--- config.mk ---
export PLATFORM = ihp-sg13g2
export DESIGN_NAME = rs_issue_scheduler
export DESIGN_NICKNAME = d
export VERILOG_FILES = /design/src/rtl/rs_issue_scheduler.sv
export SDC_FILE = /design/constraint.sdc
export NUM_CORES = 1
export LEC_CHECK = 0
export BUFFER_PORTS_ARGS = -buffer_cell sg13g2_buf_2
export CAP_MARGIN = 0
export CORE_AREA = 18 18 280 283
export DETAILED_ROUTE_END_ITERATION = 16
export DIE_AREA = 0 0 298 301
export GPL_ROUTABILITY_DRIVEN = 1
export PLACE_DENSITY = 0.73
export SLEW_MARGIN = 20
export SYNTH_ARGS = -nofsm -noshare
export SYNTH_HDL_FRONTEND = slang
export SYNTH_SLANG_ARGS = --single-unit
export TNS_END_PERCENT = 10
--- constraint.sdc ---
create_clock -name clk -period 16.9 [get_ports clk]
set_input_delay 0.845 -clock clk [delete_from_list [all_inputs] [get_ports clk]]
set_output_delay 0.845 -clock clk [all_outputs]
set_load 0.01 [all_outputs]
--- src/rtl/rs_issue_scheduler.sv ---
// Wakeup/select controller for a 16-row reservation station: oldest-first issue to two
// single-cycle ALUs and one non-pipelined multiplier, with destination-register wakeup.
module rs_issue_scheduler #(
  parameter int RS_N    = 16,
  parameter int ROB_W   = 4,
  parameter int PREG_W  = 6,
  parameter int MUL_LAT = 3
) (
  input  logic                  clk,
  input  logic                  rst,
  input  logic                  flush,
  input  logic [ROB_W-1:0]      rob_head,
  input  logic [RS_N-1:0]       rs_valid,
  input  logic [RS_N-1:0]       rs_ready,
  input  logic [RS_N-1:0]       rs_is_mul,
  input  logic [RS_N*ROB_W-1:0] rs_rob_idx,
  input  logic [RS_N*PREG_W-1:0] rs_pd,
  output logic [RS_N-1:0]       issue_grant,
  output logic [2:0]            fu_issue_valid,
  output logic [11:0]           fu_issue_rs,
  output logic [3*PREG_W-1:0]   fu_issue_pd,
  output logic                  mul_busy,
  output logic [2:0]            wakeup_valid,
  output logic [3*PREG_W-1:0]   wakeup_pd
);

  localparam int ROW_W = 4;
  localparam int CNT_W = (MUL_LAT < 2) ? 1 : $clog2(MUL_LAT + 1);

  logic [ROB_W-1:0]  row_age [RS_N];
  logic [RS_N-1:0]   cand_alu;
  logic [RS_N-1:0]   cand_mul;

  logic              alu0_found, alu1_found, mul_found;
  logic [ROW_W-1:0]  alu0_idx, alu1_idx, mul_idx;
  logic [ROB_W-1:0]  alu0_age, alu1_age, mul_age;
  logic              grant_alu0, grant_alu1, grant_mul;

  logic [2:0]          fu_issue_valid_q, fu_issue_valid_d;
  logic [11:0]         fu_issue_rs_q, fu_issue_rs_d;
  logic [3*PREG_W-1:0] fu_issue_pd_q, fu_issue_pd_d;
  logic [CNT_W-1:0]    mul_cnt_q, mul_cnt_d;
  logic [PREG_W-1:0]   mul_pd_q, mul_pd_d;

  // Age is the distance from the ROB head, so wrap-around ranks correctly.
  always_comb begin
    for (int r = 0; r < RS_N; r++) begin
      row_age[r] = rs_rob_idx[r*ROB_W +: ROB_W] - rob_head;
    end
    cand_alu = rs_valid & rs_ready & ~rs_is_mul;
    cand_mul = rs_valid & rs_ready & rs_is_mul;
  end

  // Strict less-than while scanning upward makes equal ages favour the lower row.
  always_comb begin
    alu0_found = 1'b0;
    alu0_idx   = '0;
    alu0_age   = '0;
    alu1_found = 1'b0;
    alu1_idx   = '0;
    alu1_age   = '0;
    mul_found  = 1'b0;
    mul_idx    = '0;
    mul_age    = '0;
    for (int r = 0; r < RS_N; r++) begin
      if (cand_alu[r] && (!alu0_found || row_age[r] < alu0_age)) begin
        alu0_found = 1'b1;
        alu0_idx   = ROW_W'(r);
        alu0_age   = row_age[r];
      end
      if (cand_mul[r] && (!mul_found || row_age[r] < mul_age)) begin
        mul_found = 1'b1;
        mul_idx   = ROW_W'(r);
        mul_age   = row_age[r];
      end
    end
    for (int r = 0; r < RS_N; r++) begin
      if (cand_alu[r] && (ROW_W'(r) != alu0_idx) &&
          (!alu1_found || row_age[r] < alu1_age)) begin
        alu1_found = 1'b1;
        alu1_idx   = ROW_W'(r);
        alu1_age   = row_age[r];
      end
    end
  end

  always_comb begin
    grant_alu0  = alu0_found && !flush && !rst;
    grant_alu1  = alu1_found && !flush && !rst;
    grant_mul   = mul_found && (mul_cnt_q <= CNT_W'(1)) && !flush && !rst;
    issue_grant = '0;
    if (grant_alu0) issue_grant[alu0_idx] = 1'b1;
    if (grant_alu1) issue_grant[alu1_idx] = 1'b1;
    if (grant_mul)  issue_grant[mul_idx]  = 1'b1;
  end

  always_comb begin
    fu_issue_valid_d = {grant_mul, grant_alu1, grant_alu0};
    fu_issue_rs_d    = {mul_idx, alu1_idx, alu0_idx};
    fu_issue_pd_d    = {rs_pd[mul_idx*PREG_W +: PREG_W],
                        rs_pd[alu1_idx*PREG_W +: PREG_W],
                        rs_pd[alu0_idx*PREG_W +: PREG_W]};
    mul_pd_d         = mul_pd_q;
    mul_cnt_d        = mul_cnt_q;
    if (flush) begin
      fu_issue_valid_d = '0;
      mul_cnt_d        = '0;
    end else if (grant_mul) begin
      // Back-to-back MUL in the wakeup cycle reloads instead of decrementing.
      mul_cnt_d = CNT_W'(MUL_LAT);
      mul_pd_d  = rs_pd[mul_idx*PREG_W +: PREG_W];
    end else if (mul_cnt_q != '0) begin
      mul_cnt_d = mul_cnt_q - CNT_W'(1);
    end
  end

  always_ff @(posedge clk or posedge rst) begin
    if (rst) begin
      fu_issue_valid_q <= '0;
      fu_issue_rs_q    <= '0;
      fu_issue_pd_q    <= '0;
      mul_cnt_q        <= '0;
      mul_pd_q         <= '0;
    end else begin
      fu_issue_valid_q <= fu_issue_valid_d;
      fu_issue_rs_q    <= fu_issue_rs_d;
      fu_issue_pd_q    <= fu_issue_pd_d;
      mul_cnt_q        <= mul_cnt_d;
      mul_pd_q         <= mul_pd_d;
    end
  end

  always_comb begin
    fu_issue_valid = fu_issue_valid_q;
    fu_issue_rs    = fu_issue_rs_q;
    fu_issue_pd    = fu_issue_pd_q;
    mul_busy       = (mul_cnt_q > CNT_W'(1));
    wakeup_pd      = {mul_pd_q, fu_issue_pd_q[2*PREG_W-1:0]};
    wakeup_valid   = {(mul_cnt_q == CNT_W'(1)), fu_issue_valid_q[1:0]};
    if (flush) wakeup_valid = '0;
  end

endmodule

* Yosys cells after proc, flatten, opt, wreduce, memory -nomap -nowiden
Cells that the tools add are included.
** Storage, ports and cells
- Bits in latches :: 0
- Logic and storage cells :: 423
- ROM bits :: 0
- RAM bits :: 0
- Input port bits :: 215
- Flip-flop bits (word level) :: 41
- Memories :: 0
- Output and inout port bits :: 71
** Cells by class
- Divide/modulo/power cells :: 0
- Multipliers :: 3
- Multiplexer cells :: 152
- Eq/ne operators :: 16
- Reductions and logical operators :: 167
- Bitwise gates (word level) :: 7
- Order comparisons :: 53
- Add/subtract/negate cells :: 17
- Shifts and indexed selects :: 3
** Operator list (number)
- 4-bit two-way mux :: 87
- 96-bit by 8-bit variable part select with 6-bit output :: 3
- 4-bit < comparator :: 45
- 1-bit logical AND :: 71
- 4-bit subtractor :: 16
- 1-bit two-way mux :: 54
- 16-bit AND :: 3
- 16-bit two-way mux :: 3
- 1-bit logical NOT :: 47
- 1-bit logical OR :: 45
- 4-bit inequality test, first input constant :: 8
- 16-bit OR :: 2
- 4-bit by 2-bit multiplier with 6-bit output, second input constant :: 3
- 3-bit by 4-bit inequality test with 1-bit output, first input constant :: 4
- 16-bit NOT :: 1
- 4-bit by 5-bit < comparator with 1-bit output, second input constant :: 3
- 1-bit demux with 4-bit select :: 3
- 4-bit by 1-bit greater-or-equal comparator with 1-bit output, second input constant :: 3
- 2-bit by 4-bit inequality test with 1-bit output, first input constant :: 2
- 2-bit two-way mux :: 3
- 3-bit two-way mux :: 2
- 1-bit by 4-bit inequality test with 1-bit output, first input constant :: 1
- 4-bit nonzero test :: 1
- 3-bit nonzero test :: 1
- other kinds (7) :: 7

* Logic depth before layout (Yosys ltp)
Gate-level depths: netlist of the first run.
- Word-level depth :: 134
- Mapped depth :: 123
- Gate-level depth less buffers :: 78

* Worst setup path after synthesis of the first run
Ideal clock, no wire load.
- Path kind :: in2out
- Start point :: input port rob_head[0]
- End point :: output port issue_grant[1]
- Arrival :: 14.143 ns
- Setup slack :: 1.912 ns
- Required time :: 16.055 ns
- Cell stages on the path :: 118
- Path buffers :: 40
- Cells stage by stage :: buf_8 > nor2b_2 > buf_8 > a221oi_1 > buf_2 > or3_1 > buf_2 > and2_1 > buf_8 > a221oi_1 > a221oi_1 > buf_8 > mux2_2 > a22oi_1 > buf_4 > nand2b_1 > buf_4 > mux2_1 > [82 not listed] > a221oi_1 > a221oi_1 > buf_4 > nand3_1 > buf_4 > a221oi_1 > or2_1 > a221oi_1 > o21ai_1 > a21oi_1 > or4_1 > buf_8 > and2_2 > buf_8 > inv_2 > nor2_2 > nand2_1 > o21ai_1
** Between the ends
- Cells in the longest elaborated chain, start to end :: 133
- Elaborated cells between the ends (all ways) :: 389
- Classes of those cells :: add/sub: 16; order compare: 51; eq/ne: 15; mux: 145; bitwise: 2; reduce/logical: 160
** RTL lines
- start: declaration :: RTL line 12 : input logic [ROB_W-1:0] rob_head,
- 4-bit subtractor :: RTL line 48 : row_age[r] = rs_rob_idx[r*ROB_W +: ROB_W] - rob_head;
- 4-bit two-way mux :: RTL line 66 : if (cand_alu[r] && (!alu0_found || row_age[r] < alu0_age)) begin
- 4-bit < comparator :: RTL line 66
- 1-bit logical OR :: RTL line 66
- 1-bit logical AND :: RTL line 66
- 4-bit two-way mux or 1-bit two-way mux (tied branches) :: RTL line 66
- 4-bit < comparator or 1-bit logical NOT (tied branches) :: RTL line 66
- 1-bit logical OR :: RTL line 66
- [117 not listed]
- net alu1_idx[1] :: RTL line 35 : logic [ROW_W-1:0] alu0_idx, alu1_idx, mul_idx;
- 4-bit by 5-bit < comparator with 1-bit output (implied by the code) or 4-bit by 1-bit greater-or-equal comparator with 1-bit output (tied branches) :: RTL line 93 : if (grant_alu1) issue_grant[alu1_idx] = 1'b1;
- 1-bit logical AND (implied by the code) :: RTL line 93
- 1-bit two-way mux (implied by the code) :: RTL line 93
- 1-bit demux with 4-bit select (*) :: RTL line 93
- 16-bit OR (no source line) (*)
- 16-bit two-way mux (*) :: RTL line 93
- 16-bit OR (no source line)
- 16-bit two-way mux (*) :: RTL line 94 : if (grant_mul) issue_grant[mul_idx] = 1'b1;
- end: declaration :: RTL line 18 : output logic [RS_N-1:0] issue_grant,
Mark *: on every way through the listed nets, which the timed path passes. The rest lies on a longest branch.

* Worst setup path in the final report of the first run
- Start point :: input port rob_head[1]
- End point :: output port issue_grant[4]
The elaborated chain is that of the path after synthesis.

==> results.toml, run 1 <==
[outcome]
status = "finished, final reports clean"

[sta]
drv_fanout = 0
fin_crit_sh = 0.966
setup_viol = 0
tns_ns = 0
fin_crit_ns = 16.33
fin_skew_ns = 0.00198
tightest_slew_ns = 0.651
relSlewSlack = 0.740
finalMaxSlewViolations = 0
max_freq_ghz = 0.0612
final_hold_viol_count = 0

[grt]
grt_util_metal3 = 0.216
use_metal2 = 0.304
groute.usage.overall = 0.129
grt_pass1_vias = 19900
grt-ovfl-total = 0
antenna_found_initial = 0
grt_max_degree = 9
grt.busiest_layer = "Metal2"
metal4_usage = 0.00607
grt_pass1_wl_um = 138000

[cts]
path_clk_slew_ns = 0.03
clock_latency_ns = 0.17
cts_htree_levels = 3
cts_tree = "built"
cts_root_buffer = "buf_8"
numCtsBuffers = 9
clockBufferDepth = 2
clkSinkCount = 41
cts_hold_buf = 0

[floorplanning]
rows = 69
coreArea_mm2 = 0.0682
die_w_um = 298
die_y_um = 301
fp.dieArea_mm2 = 0.0897
taps = 0
io_pins = 286
initial_core_util = 0.448

[synthesis]
synth.distinct_cells = 42
synth_warnings = 1
ys.flop_type = "dfrbpq_1"
syn_inst = 2769
yosysSeqAreaShare = 0.0657
syn_area_per_cell_um2 = 11.0
syn_area_mm2 = 0.0306
syn_nets = 2984
synth_seq_cells = 41

[final_layout]
drive_gt1_frac = 0.133
nNetsFinal = 3195
antennaDiodeCount = 0
finalCoreUtilization = 0.463
synthToLayoutAreaGrowth_pct = 3.21

[pwr]
pwr-share-clk = 0.049
power_density_mw_per_mm2 = 44.0
p_leak_nw = 2400
p_seq_frac = 0.147
combPwrFrac = 0.804
p_int_mw = 0.679
switchingPower_mw = 0.709
vdd_drop_max_mv = 1.27
swShare = 0.510

[setup_path]
cp_slowest_stage_delay_ns = 0.28
worstSetupStartpoint = "rob_head[1]"
r2r_start = "mul_cnt_q[1]"
path_class = "in -> out"
cpMostUsedCell = "a221oi_1"
worstPathArrival_ns = 15.48
crit_required_ns = 16.06
reg2reg_setup_slack_ns = 15.59
cp_max_fo = 8
slowest_stage = "or4_1"
end_kind = "output pin"
startpoint_type = "input pin"

[hold_path]
hp-start = "mul_pd_q[1]"
hp-class = "reg -> reg"

[routing]
dr.first_iter.drc_count = 1945
ant_nets = 0
firstDrtPassIters = 5
drcViolationCount = 0
vias = 21800
wl_per_cell_um = 31.6
viasPerCell = 7.31
wl_um = 94400

[job]
maxCapViolations = 0

[placement]
io_buffer_count = 285
hpwl_um = 79100
gp_congestion = 0.595
## registers in the layout, indices dropped and copies added (netlist names)
name            flops
fu_issue_valid      3
fu_issue_rs        12
fu_issue_pd        18
mul_cnt_q           2
mul_pd_q            6
## critical path: cells and delay by family
kind | cells | cell delay [ns]
simple gates | 27 | 3.55
buf+inv | 25 | 3.19
xor+xnor | 2 | 0.31
compound gates | 40 | 6.31
mux | 6 | 1.21
## logic make-up after synthesis
kind of cell    share of synthesized area
compound gates                      0.293
flops                              0.0657
xor+xnor                           0.0712
buf+inv                             0.146
mux                                 0.107
simple gates                        0.316
## Yosys cell counts, types with 3 or more instances
| library cell | n | area share |
|---|---|---|
| buf_4 | 73 | 0.035 |
| and2_1 | 64 | 0.019 |
| or3_1 | 29 | 0.012 |
| buf_1 | 152 | 0.036 |
| nand2_1 | 294 | 0.070 |
| buf_2 | 92 | 0.027 |
| nand3b_1 | 15 | 0.0062 |
| inv_2 | 4 | 0.00095 |
| dfrbpq_1 | 41 | 0.066 |
| mux2_2 | 6 | 0.0039 |
| nor4_2 | 4 | 0.0028 |
| or2_1 | 50 | 0.015 |
| buf_16 | 3 | 0.0044 |
| mux2_1 | 170 | 0.10 |
| or4_1 | 19 | 0.0090 |
| a21oi_2 | 16 | 0.0076 |
| xor2_1 | 55 | 0.026 |
| nor2_1 | 260 | 0.062 |
| nand3_1 | 90 | 0.027 |
| nor4_1 | 18 | 0.0064 |
| a21oi_1 | 239 | 0.071 |
| inv_1 | 94 | 0.017 |
| nand2b_1 | 64 | 0.019 |
| a21o_1 | 85 | 0.035 |
| and4_1 | 12 | 0.0057 |
| a22oi_1 | 141 | 0.050 |
| and3_1 | 31 | 0.013 |
| buf_8 | 34 | 0.026 |
| o21ai_1 | 233 | 0.069 |
| nor2_2 | 7 | 0.0025 |
| nor2b_1 | 34 | 0.010 |
| xnor2_1 | 95 | 0.045 |
| nor2b_2 | 5 | 0.0021 |
| nor3_1 | 74 | 0.022 |
| a221oi_1 | 127 | 0.060 |
| nand4_1 | 28 | 0.010 |
## layer usage
layer,part of all wire,up-vias,routed length [um]
Metal5,0.0064,-,606
Metal4,0.096,69,9110
Metal1,-,10200,-
Metal3,0.46,1409,43900
Metal2,0.43,10100,40800
## power by group through the flow
stage	clock, mW	sequential (mW)	combinational (mW)
after detailed placement	0	0.205	1.04
after CTS	0.0669	0.204	1.05
final	0.0684	0.204	1.12
after global placement	0	0.205	1.04
after floorplan	0	0.213	0.837
after global routing	0.0705	0.207	1.20
## cell usage in the layout (no fill, tap or decap), types with 3 or more instances in the layout
| cell type | Yosys | layout |
|---|---|---|
| buf_2 | 92 | 316 |
| nand2_1 | 294 | 288 |
| nor2_1 | 260 | 259 |
| a21oi_1 | 239 | 237 |
| buf_1 | 152 | 237 |
| o21ai_1 | 233 | 233 |
| mux2_1 | 170 | 168 |
| a22oi_1 | 141 | 141 |
| a221oi_1 | 127 | 127 |
| inv_1 | 94 | 101 |
| xnor2_1 | 95 | 95 |
| nand3_1 | 90 | 90 |
| a21o_1 | 85 | 82 |
| nor3_1 | 74 | 74 |
| and2_1 | 64 | 62 |
| nand2b_1 | 64 | 62 |
| xor2_1 | 55 | 55 |
| or2_1 | 50 | 50 |
| dfrbpq_1 | 41 | 41 |
| nor2b_1 | 34 | 32 |
| and3_1 | 31 | 31 |
| or3_1 | 29 | 29 |
| nand4_1 | 28 | 28 |
| or4_1 | 19 | 19 |
| a21oi_2 | 16 | 18 |
| nor4_1 | 18 | 18 |
| nand3b_1 | 15 | 15 |
| and4_1 | 12 | 12 |
| buf_8 | 34 | 9 |
| mux2_2 | 6 | 8 |
| nor2_2 | 7 | 8 |
| nand2_2 | 2 | 8 |
| nor2b_2 | 5 | 7 |
| inv_2 | 4 | 4 |
| nor4_2 | 4 | 4 |
| nand2b_2 | 2 | 4 |
| and2_2 | 1 | 3 |
| a21o_2 | 0 | 3 |
## per-stage QoR
step | hold slack [ns] | setup slack, ns | area, um2 | instances | total power, mW
after detailed placement | 0.309 | -0.471 | 30500 | 2867 | 1.25
final | 0.315 | 0.571 | 31600 | 2985 | 1.39
after CTS | 0.317 | 0.00624 | 30800 | 2890 | 1.32
after global routing | 0.327 | -0.318 | 31600 | 2985 | 1.48
after global placement | 0.304 | 0.0600 | 30500 | 2867 | 1.24
after floorplan | 0.296 | 1.91 | 30600 | 2769 | 1.05
## timing repair
action | CTS | global route
gates resized for setup | 1 | 37
setup buffers | 7 | 95
gates cloned | 0 | 0
pin swaps | 5 | 66
setup endpoints to repair | 16 | 26
## cell type report
class | count | area [um2]
repair buffers | 554 | 4600
clock buffers | 9 | 212
multi-input cells | 2276 | 24200
clock inverters | 7 | 38.1
inverters | 98 | 541
flip-flops and latches | 41 | 2010
fillers | 4442 | 36700
## path summary, 6_finish.rpt
| kind | to | depth (start not counted) |
|---|---|---|
| max in group asynchronous | fu_issue_pd[2] | 6 |
| worst max-delay path | issue_grant[4] | 100 |
| worst min-delay path | mul_pd_q[1] | 1 |
| worst max register to register | mul_pd_q[5] | 3 |
| min in group asynchronous | fu_issue_rs[7] | 2 |
| worst min register to register | mul_pd_q[1] | 1 |
Power figures use the tool's default switching activity.
==> inputs of run 2 (changes only) <==
--- a/config.mk
+++ b/config.mk
@@ -7,11 +7,11 @@
 export LEC_CHECK = 0
 export BUFFER_PORTS_ARGS = -buffer_cell sg13g2_buf_2
 export CAP_MARGIN = 0
-export CORE_AREA = 18 18 280 283
+export CORE_AREA = 20 20 282 285
 export DETAILED_ROUTE_END_ITERATION = 16
-export DIE_AREA = 0 0 298 301
+export DIE_AREA = 0 0 302 305
 export GPL_ROUTABILITY_DRIVEN = 1
-export PLACE_DENSITY = 0.73
+export PLACE_DENSITY = 0.75
 export SLEW_MARGIN = 20
 export SYNTH_ARGS = -nofsm -noshare
 export SYNTH_HDL_FRONTEND = slang
==> run 2 against run 1 <==
Critical path depth up 6. Sequential power about the same. Combinational power about the same. First-iteration DRC count up 11%. Maximum frequency down 1.4%. Worst setup slack worse by 0.24 ns. Die area up 2.7%. Clock skew up 0.00091 ns. Final cell count about the same. Clock power up 0.9%. Power down 0.66%. Critical path type unchanged. Critical endpoint is now issue_grant[14].
==> results.toml, run 2 (synthesized netlist as in run 1, its figures left out) <==
[placement]
place_area_mm2 = 0.0305
gp_congestion = 0.540
hpwl_um = 78100
io_buffer_count = 285

[floorplanning]
die_w_um = 302
fp.dieArea_mm2 = 0.0921
io_pins = 286
taps = 0
die_y_um = 305
initial_core_util = 0.448
coreArea_mm2 = 0.0682
rows = 69

[sta]
fin_skew_ns = 0.00289
max_freq_ghz = 0.0604
tightest_slew_ns = 0.594
finalMaxSlewViolations = 0
drv_fanout = 0
final_hold_viol_count = 0
tns_ns = 0
relSlewSlack = 0.763
hold_slack_ns = 0.315
setup_viol = 0
fin_crit_sh = 0.980
fin_crit_ns = 16.56

[grt]
grt_pass1_vias = 19600
antenna_found_initial = 0
metal4_usage = 0.00533
grt.busiest_layer = "Metal2"
grt_pass1_wl_um = 136000
grt_util_metal3 = 0.214
grt_max_degree = 9
use_metal2 = 0.281
groute.usage.overall = 0.124
grt-ovfl-total = 0

[routing]
vias = 21900
ant_nets = 0
viasPerCell = 7.34
wl_per_cell_um = 31.5
dr.first_iter.drc_count = 2150
wl_um = 93800
firstDrtPassIters = 6
drcViolationCount = 0

[setup_path]
worstSetupEndpoint = "issue_grant[14]"
path_class = "in -> out"
cpMostUsedCell = "buf_1"
crit_required_ns = 16.06
cp_num_buf_inv = 32
slowest_stage = "a221oi_1"
worstPathArrival_ns = 15.72
r2r_start = "mul_cnt_q[1]"
end_kind = "output pin"
startpoint_type = "input pin"
cp.depth = 106
ff2ff_path_depth = 3
worstSetupStartpoint = "rob_head[1]"
cp_max_fo = 8
cp_slowest_stage_delay_ns = 0.29
cp_top_family = "compound AO/OA/AOI/OAI gates"
reg2reg_to = "mul_pd_q[3]"
reg2reg_setup_slack_ns = 15.55

[pwr]
p_leak_nw = 2390
combPwrFrac = 0.802
switchingPower_mw = 0.705
power_density_mw_per_mm2 = 43.8
p_int_mw = 0.673
pwr-share-clk = 0.050
p_seq_frac = 0.148
swShare = 0.511
vdd_drop_max_mv = 0.808

[outcome]
status = "finished, final reports clean"

[final_layout]
final_cell_mix = "buf_2 (309), nand2_1 (286), nor2_1 (258)"
nNetsFinal = 3193
antennaDiodeCount = 0
mostFrequentLayoutCell = "buf_2"
synthToLayoutAreaGrowth_pct = 3.17
drive_gt1_frac = 0.131
largest_register_ff_count = 18
fin_area_mm2 = 0.0316

[hold_path]
hp-start = "mul_pd_q[4]"
hp-class = "reg -> reg"

[cts]
clock_latency_ns = 0.17
cts_htree_levels = 3
numCtsBuffers = 9
cts_root_buffer = "buf_8"
clockBufferDepth = 2
clkSinkCount = 41
path_clk_slew_ns = 0.03
cts_tree = "built"

[job]
maxCapViolations = 0
run 2: per-layer routing:
layer / wire, um / up-vias
Metal5: 523 / -
Metal4: 8650 / 58
Metal3: 44500 / 1475
Metal2: 40100 / 10200
Metal1: - / 10200
run 2: worst min path at each step:
stage               cells past startpoint  slack [ns]      endpoint
CTS                                     2        0.32  mul_cnt_q[1]
finish                                  1        0.32   mul_pd_q[4]
detailed placement                      2        0.31  mul_cnt_q[1]
floorplan                               2        0.30  mul_cnt_q[1]
global placement                        2        0.30  mul_cnt_q[1]
global route                            1        0.33   mul_pd_q[0]
run 2: power groups by stage:
stage	combinational [mW]	clock, mW	sequential [mW]
finish	1.11	0.0690	0.205
CTS	1.05	0.0676	0.205
detailed placement	1.04	0	0.206
floorplan	0.837	0	0.213
global route	1.18	0.0721	0.207
global placement	1.03	0	0.205
run 2: cell type report:
| type | instances | area, um2 |
|---|---|---|
| fill | 4470 | 36700 |
| multi-input combinational | 2276 | 24200 |
| timing repair buffer | 552 | 4590 |
| sequential | 41 | 2010 |
| inverter | 98 | 541 |
| clock buffer | 9 | 212 |
| clock inverter | 7 | 38.1 |
run 2: timing repair:
| item | 4_1_cts | 5_1_grt |
|---|---|---|
| endpoints found under the setup margin | 16 | 26 |
| gates resized for setup | 1 | 35 |
| pin swaps | 2 | 54 |
| setup buffers | 4 | 93 |
| hold buffers | 0 | 0 |
run 2: metrics by stage:
| step | power (mW) | utilization | worst slack, ns | instances |
|---|---|---|---|---|
| 2_1_floorplan | 1.05 | - | 1.91 | 2769 |
| 3_3_place_gp | 1.24 | 0.447 | 0.264 | 2870 |
| 3_5_place_dp | 1.25 | 0.447 | -0.452 | 2870 |
| 4_1_cts | 1.32 | 0.451 | 0.0521 | 2890 |
| 5_1_grt | 1.46 | 0.463 | -0.420 | 2983 |
| 6_report | 1.38 | 0.463 | 0.336 | 2983 |
==> inputs of run 3 (changes only) <==
--- a/config.mk
+++ b/config.mk
@@ -6,11 +6,12 @@
 export NUM_CORES = 1
 export LEC_CHECK = 0
 export BUFFER_PORTS_ARGS = -buffer_cell sg13g2_buf_2
-export CAP_MARGIN = 0
+export CAP_MARGIN = 15
 export CORE_AREA = 20 20 282 285
 export DETAILED_ROUTE_END_ITERATION = 16
 export DIE_AREA = 0 0 302 305
 export GPL_ROUTABILITY_DRIVEN = 1
+export MAX_ROUTING_LAYER = Metal4
 export PLACE_DENSITY = 0.75
 export SLEW_MARGIN = 20
 export SYNTH_ARGS = -nofsm -noshare
==> run 3 against run 2 <==
Sequential cell count is the same. Sequential power barely moved. Combinational power about the same. Hold slack about the same. Final cell count is 0.10% lower. Register-to-register slack is essentially flat. Die area unchanged. Power increased by 0.35%. Global-route usage increased by 4.7 points. Via count fell by 0.34%. Worst setup slack lost 0.020 ns. Non-clock buffer count down 3. Largest power group unchanged.
==> results.toml, run 3 (synthesized netlist as in run 1, its figures left out) <==
[pwr]
vdd_drop_max_mv = 0.910
power_density_mw_per_mm2 = 43.9
p_leak_nw = 2390
power.total_mw = 1.39

[sta]
final_hold_viol_count = 0
fin_skew_ns = 0.00288
tightest_slew_ns = 0.675
tns_ns = 0
fin_crit_sh = 0.981
max_freq_ghz = 0.0603
setup_viol = 0
fin_crit_ns = 16.58
drv_fanout = 0
finalMaxSlewViolations = 0
relSlewSlack = 0.731

[floorplanning]
rows = 69
coreArea_mm2 = 0.0682
io_pins = 286
die_w_um = 302
fp.dieArea_mm2 = 0.0921
taps = 0
die_y_um = 305
initial_core_util = 0.448

[setup_path]
cp_top_family = "compound AO/OA/AOI/OAI gates"
worstPathArrival_ns = 15.74
reg2reg_to = "mul_pd_q[3]"
startpoint_type = "input pin"
cpMostUsedCell = "a221oi_1"
cp_num_buf_inv = 31
reg2reg_setup_slack_ns = 15.56
end_kind = "output pin"
cp_slowest_stage_delay_ns = 0.32
r2r_start = "mul_cnt_q[1]"
crit_required_ns = 16.06
slowest_stage = "a221oi_1"
ff2ff_path_depth = 3
cp_max_fo = 8
path_class = "in -> out"

[routing]
wl_per_cell_um = 31.5
firstDrtPassIters = 5
viasPerCell = 7.32
wl_um = 94000
drcViolationCount = 0
ant_nets = 0
dr.first_iter.drc_count = 2158
vias = 21800

[final_layout]
nNetsFinal = 3190
largest_register_ff_count = 18
fin_area_mm2 = 0.0315
drive_gt1_frac = 0.131
synthToLayoutAreaGrowth_pct = 3.07
mostFrequentLayoutCell = "buf_2"
fillCellCount = 4466
final_cells = 2980
final_cell_mix = "buf_2 (308), nand2_1 (287), nor2_1 (258)"
antennaDiodeCount = 0
finalCoreUtilization = 0.462

[cts]
numCtsBuffers = 9
cts_htree_levels = 3
path_clk_slew_ns = 0.03
clkSinkCount = 41
cts_root_buffer = "buf_8"
cts_hold_buf = 0
clock_latency_ns = 0.18
cts_tree = "built"
clockBufferDepth = 2

[hold_path]
whs_path_depth = 1
hp-start = "mul_pd_q[4]"
hold_end = "mul_pd_q[4]"
hp-class = "reg -> reg"

[grt]
antenna_found_initial = 0
groute.usage.overall = 0.170
grt_max_degree = 9
grt_pass1_vias = 19700
grt-ovfl-total = 0
grt_pass1_wl_um = 136000

[placement]
io_buffer_count = 285
gp_congestion = 0.675
place_area_mm2 = 0.0305
hpwl_um = 78100
dp.cells = 2870

[outcome]
status = "finished, final reports clean"

[job]
maxCapViolations = 0
==> run 3: cell count changes in the layout (fill, tap and decap cells not counted), sizes merged <==
| cell | delta |
|---|---|
| buf | -3 |
==> run 3: metrics by stage <==
stage / hold slack (ns) / setup WS, ns
2_1_floorplan: 0.296 / 1.91
5_1_grt: 0.326 / -0.464
6_report: 0.315 / 0.316
3_5_place_dp: 0.308 / -0.452
3_3_place_gp: 0.304 / 0.264
4_1_cts: 0.316 / 0.0521
==> run 3: layout make-up <==
class                      instances  area [um2]  area share
timing repair buffer             549        4560       0.145
clock inverter                     7        38.1     0.00121
inverter                          98         543      0.0172
sequential                        41        2010      0.0637
multi-input combinational       2276       24200       0.767
clock buffer                       9         212     0.00673
==> run 3: how the worst max path moves through the flow <==
stage	startpoint	endpoint	slack, ns	cells after the start
floorplan	rob_head[0]	issue_grant[1]	1.91	118
global placement	rob_head[1]	issue_grant[9]	0.26	91
detailed placement	rob_head[1]	issue_grant[8]	-0.45	90
CTS	rob_head[1]	issue_grant[2]	0.05	91
global route	rob_head[1]	issue_grant[13]	-0.46	100
finish	rob_head[1]	issue_grant[14]	0.32	105
==> run 3: repair_timing <==
action,CTS,global route
setup buffers,4,90
resized for setup,1,34
endpoints found under the setup margin,16,26
pin swaps,2,47
==> run 3: layer usage <==
layer	up-vias	wire length, um	global-route usage
Metal1	10200	-	-
Metal5	-	0	-
Metal4	0	8730	0.00533
Metal2	10100	40300	0.281
Metal3	1501	44900	0.214
==> run 3: power by group <==
group	switching [mW]	internal [mW]	total, mW
combinational	0.671	0.440	1.11
clock	0.0275	0.0403	0.0698
sequential	0.0103	0.195	0.205
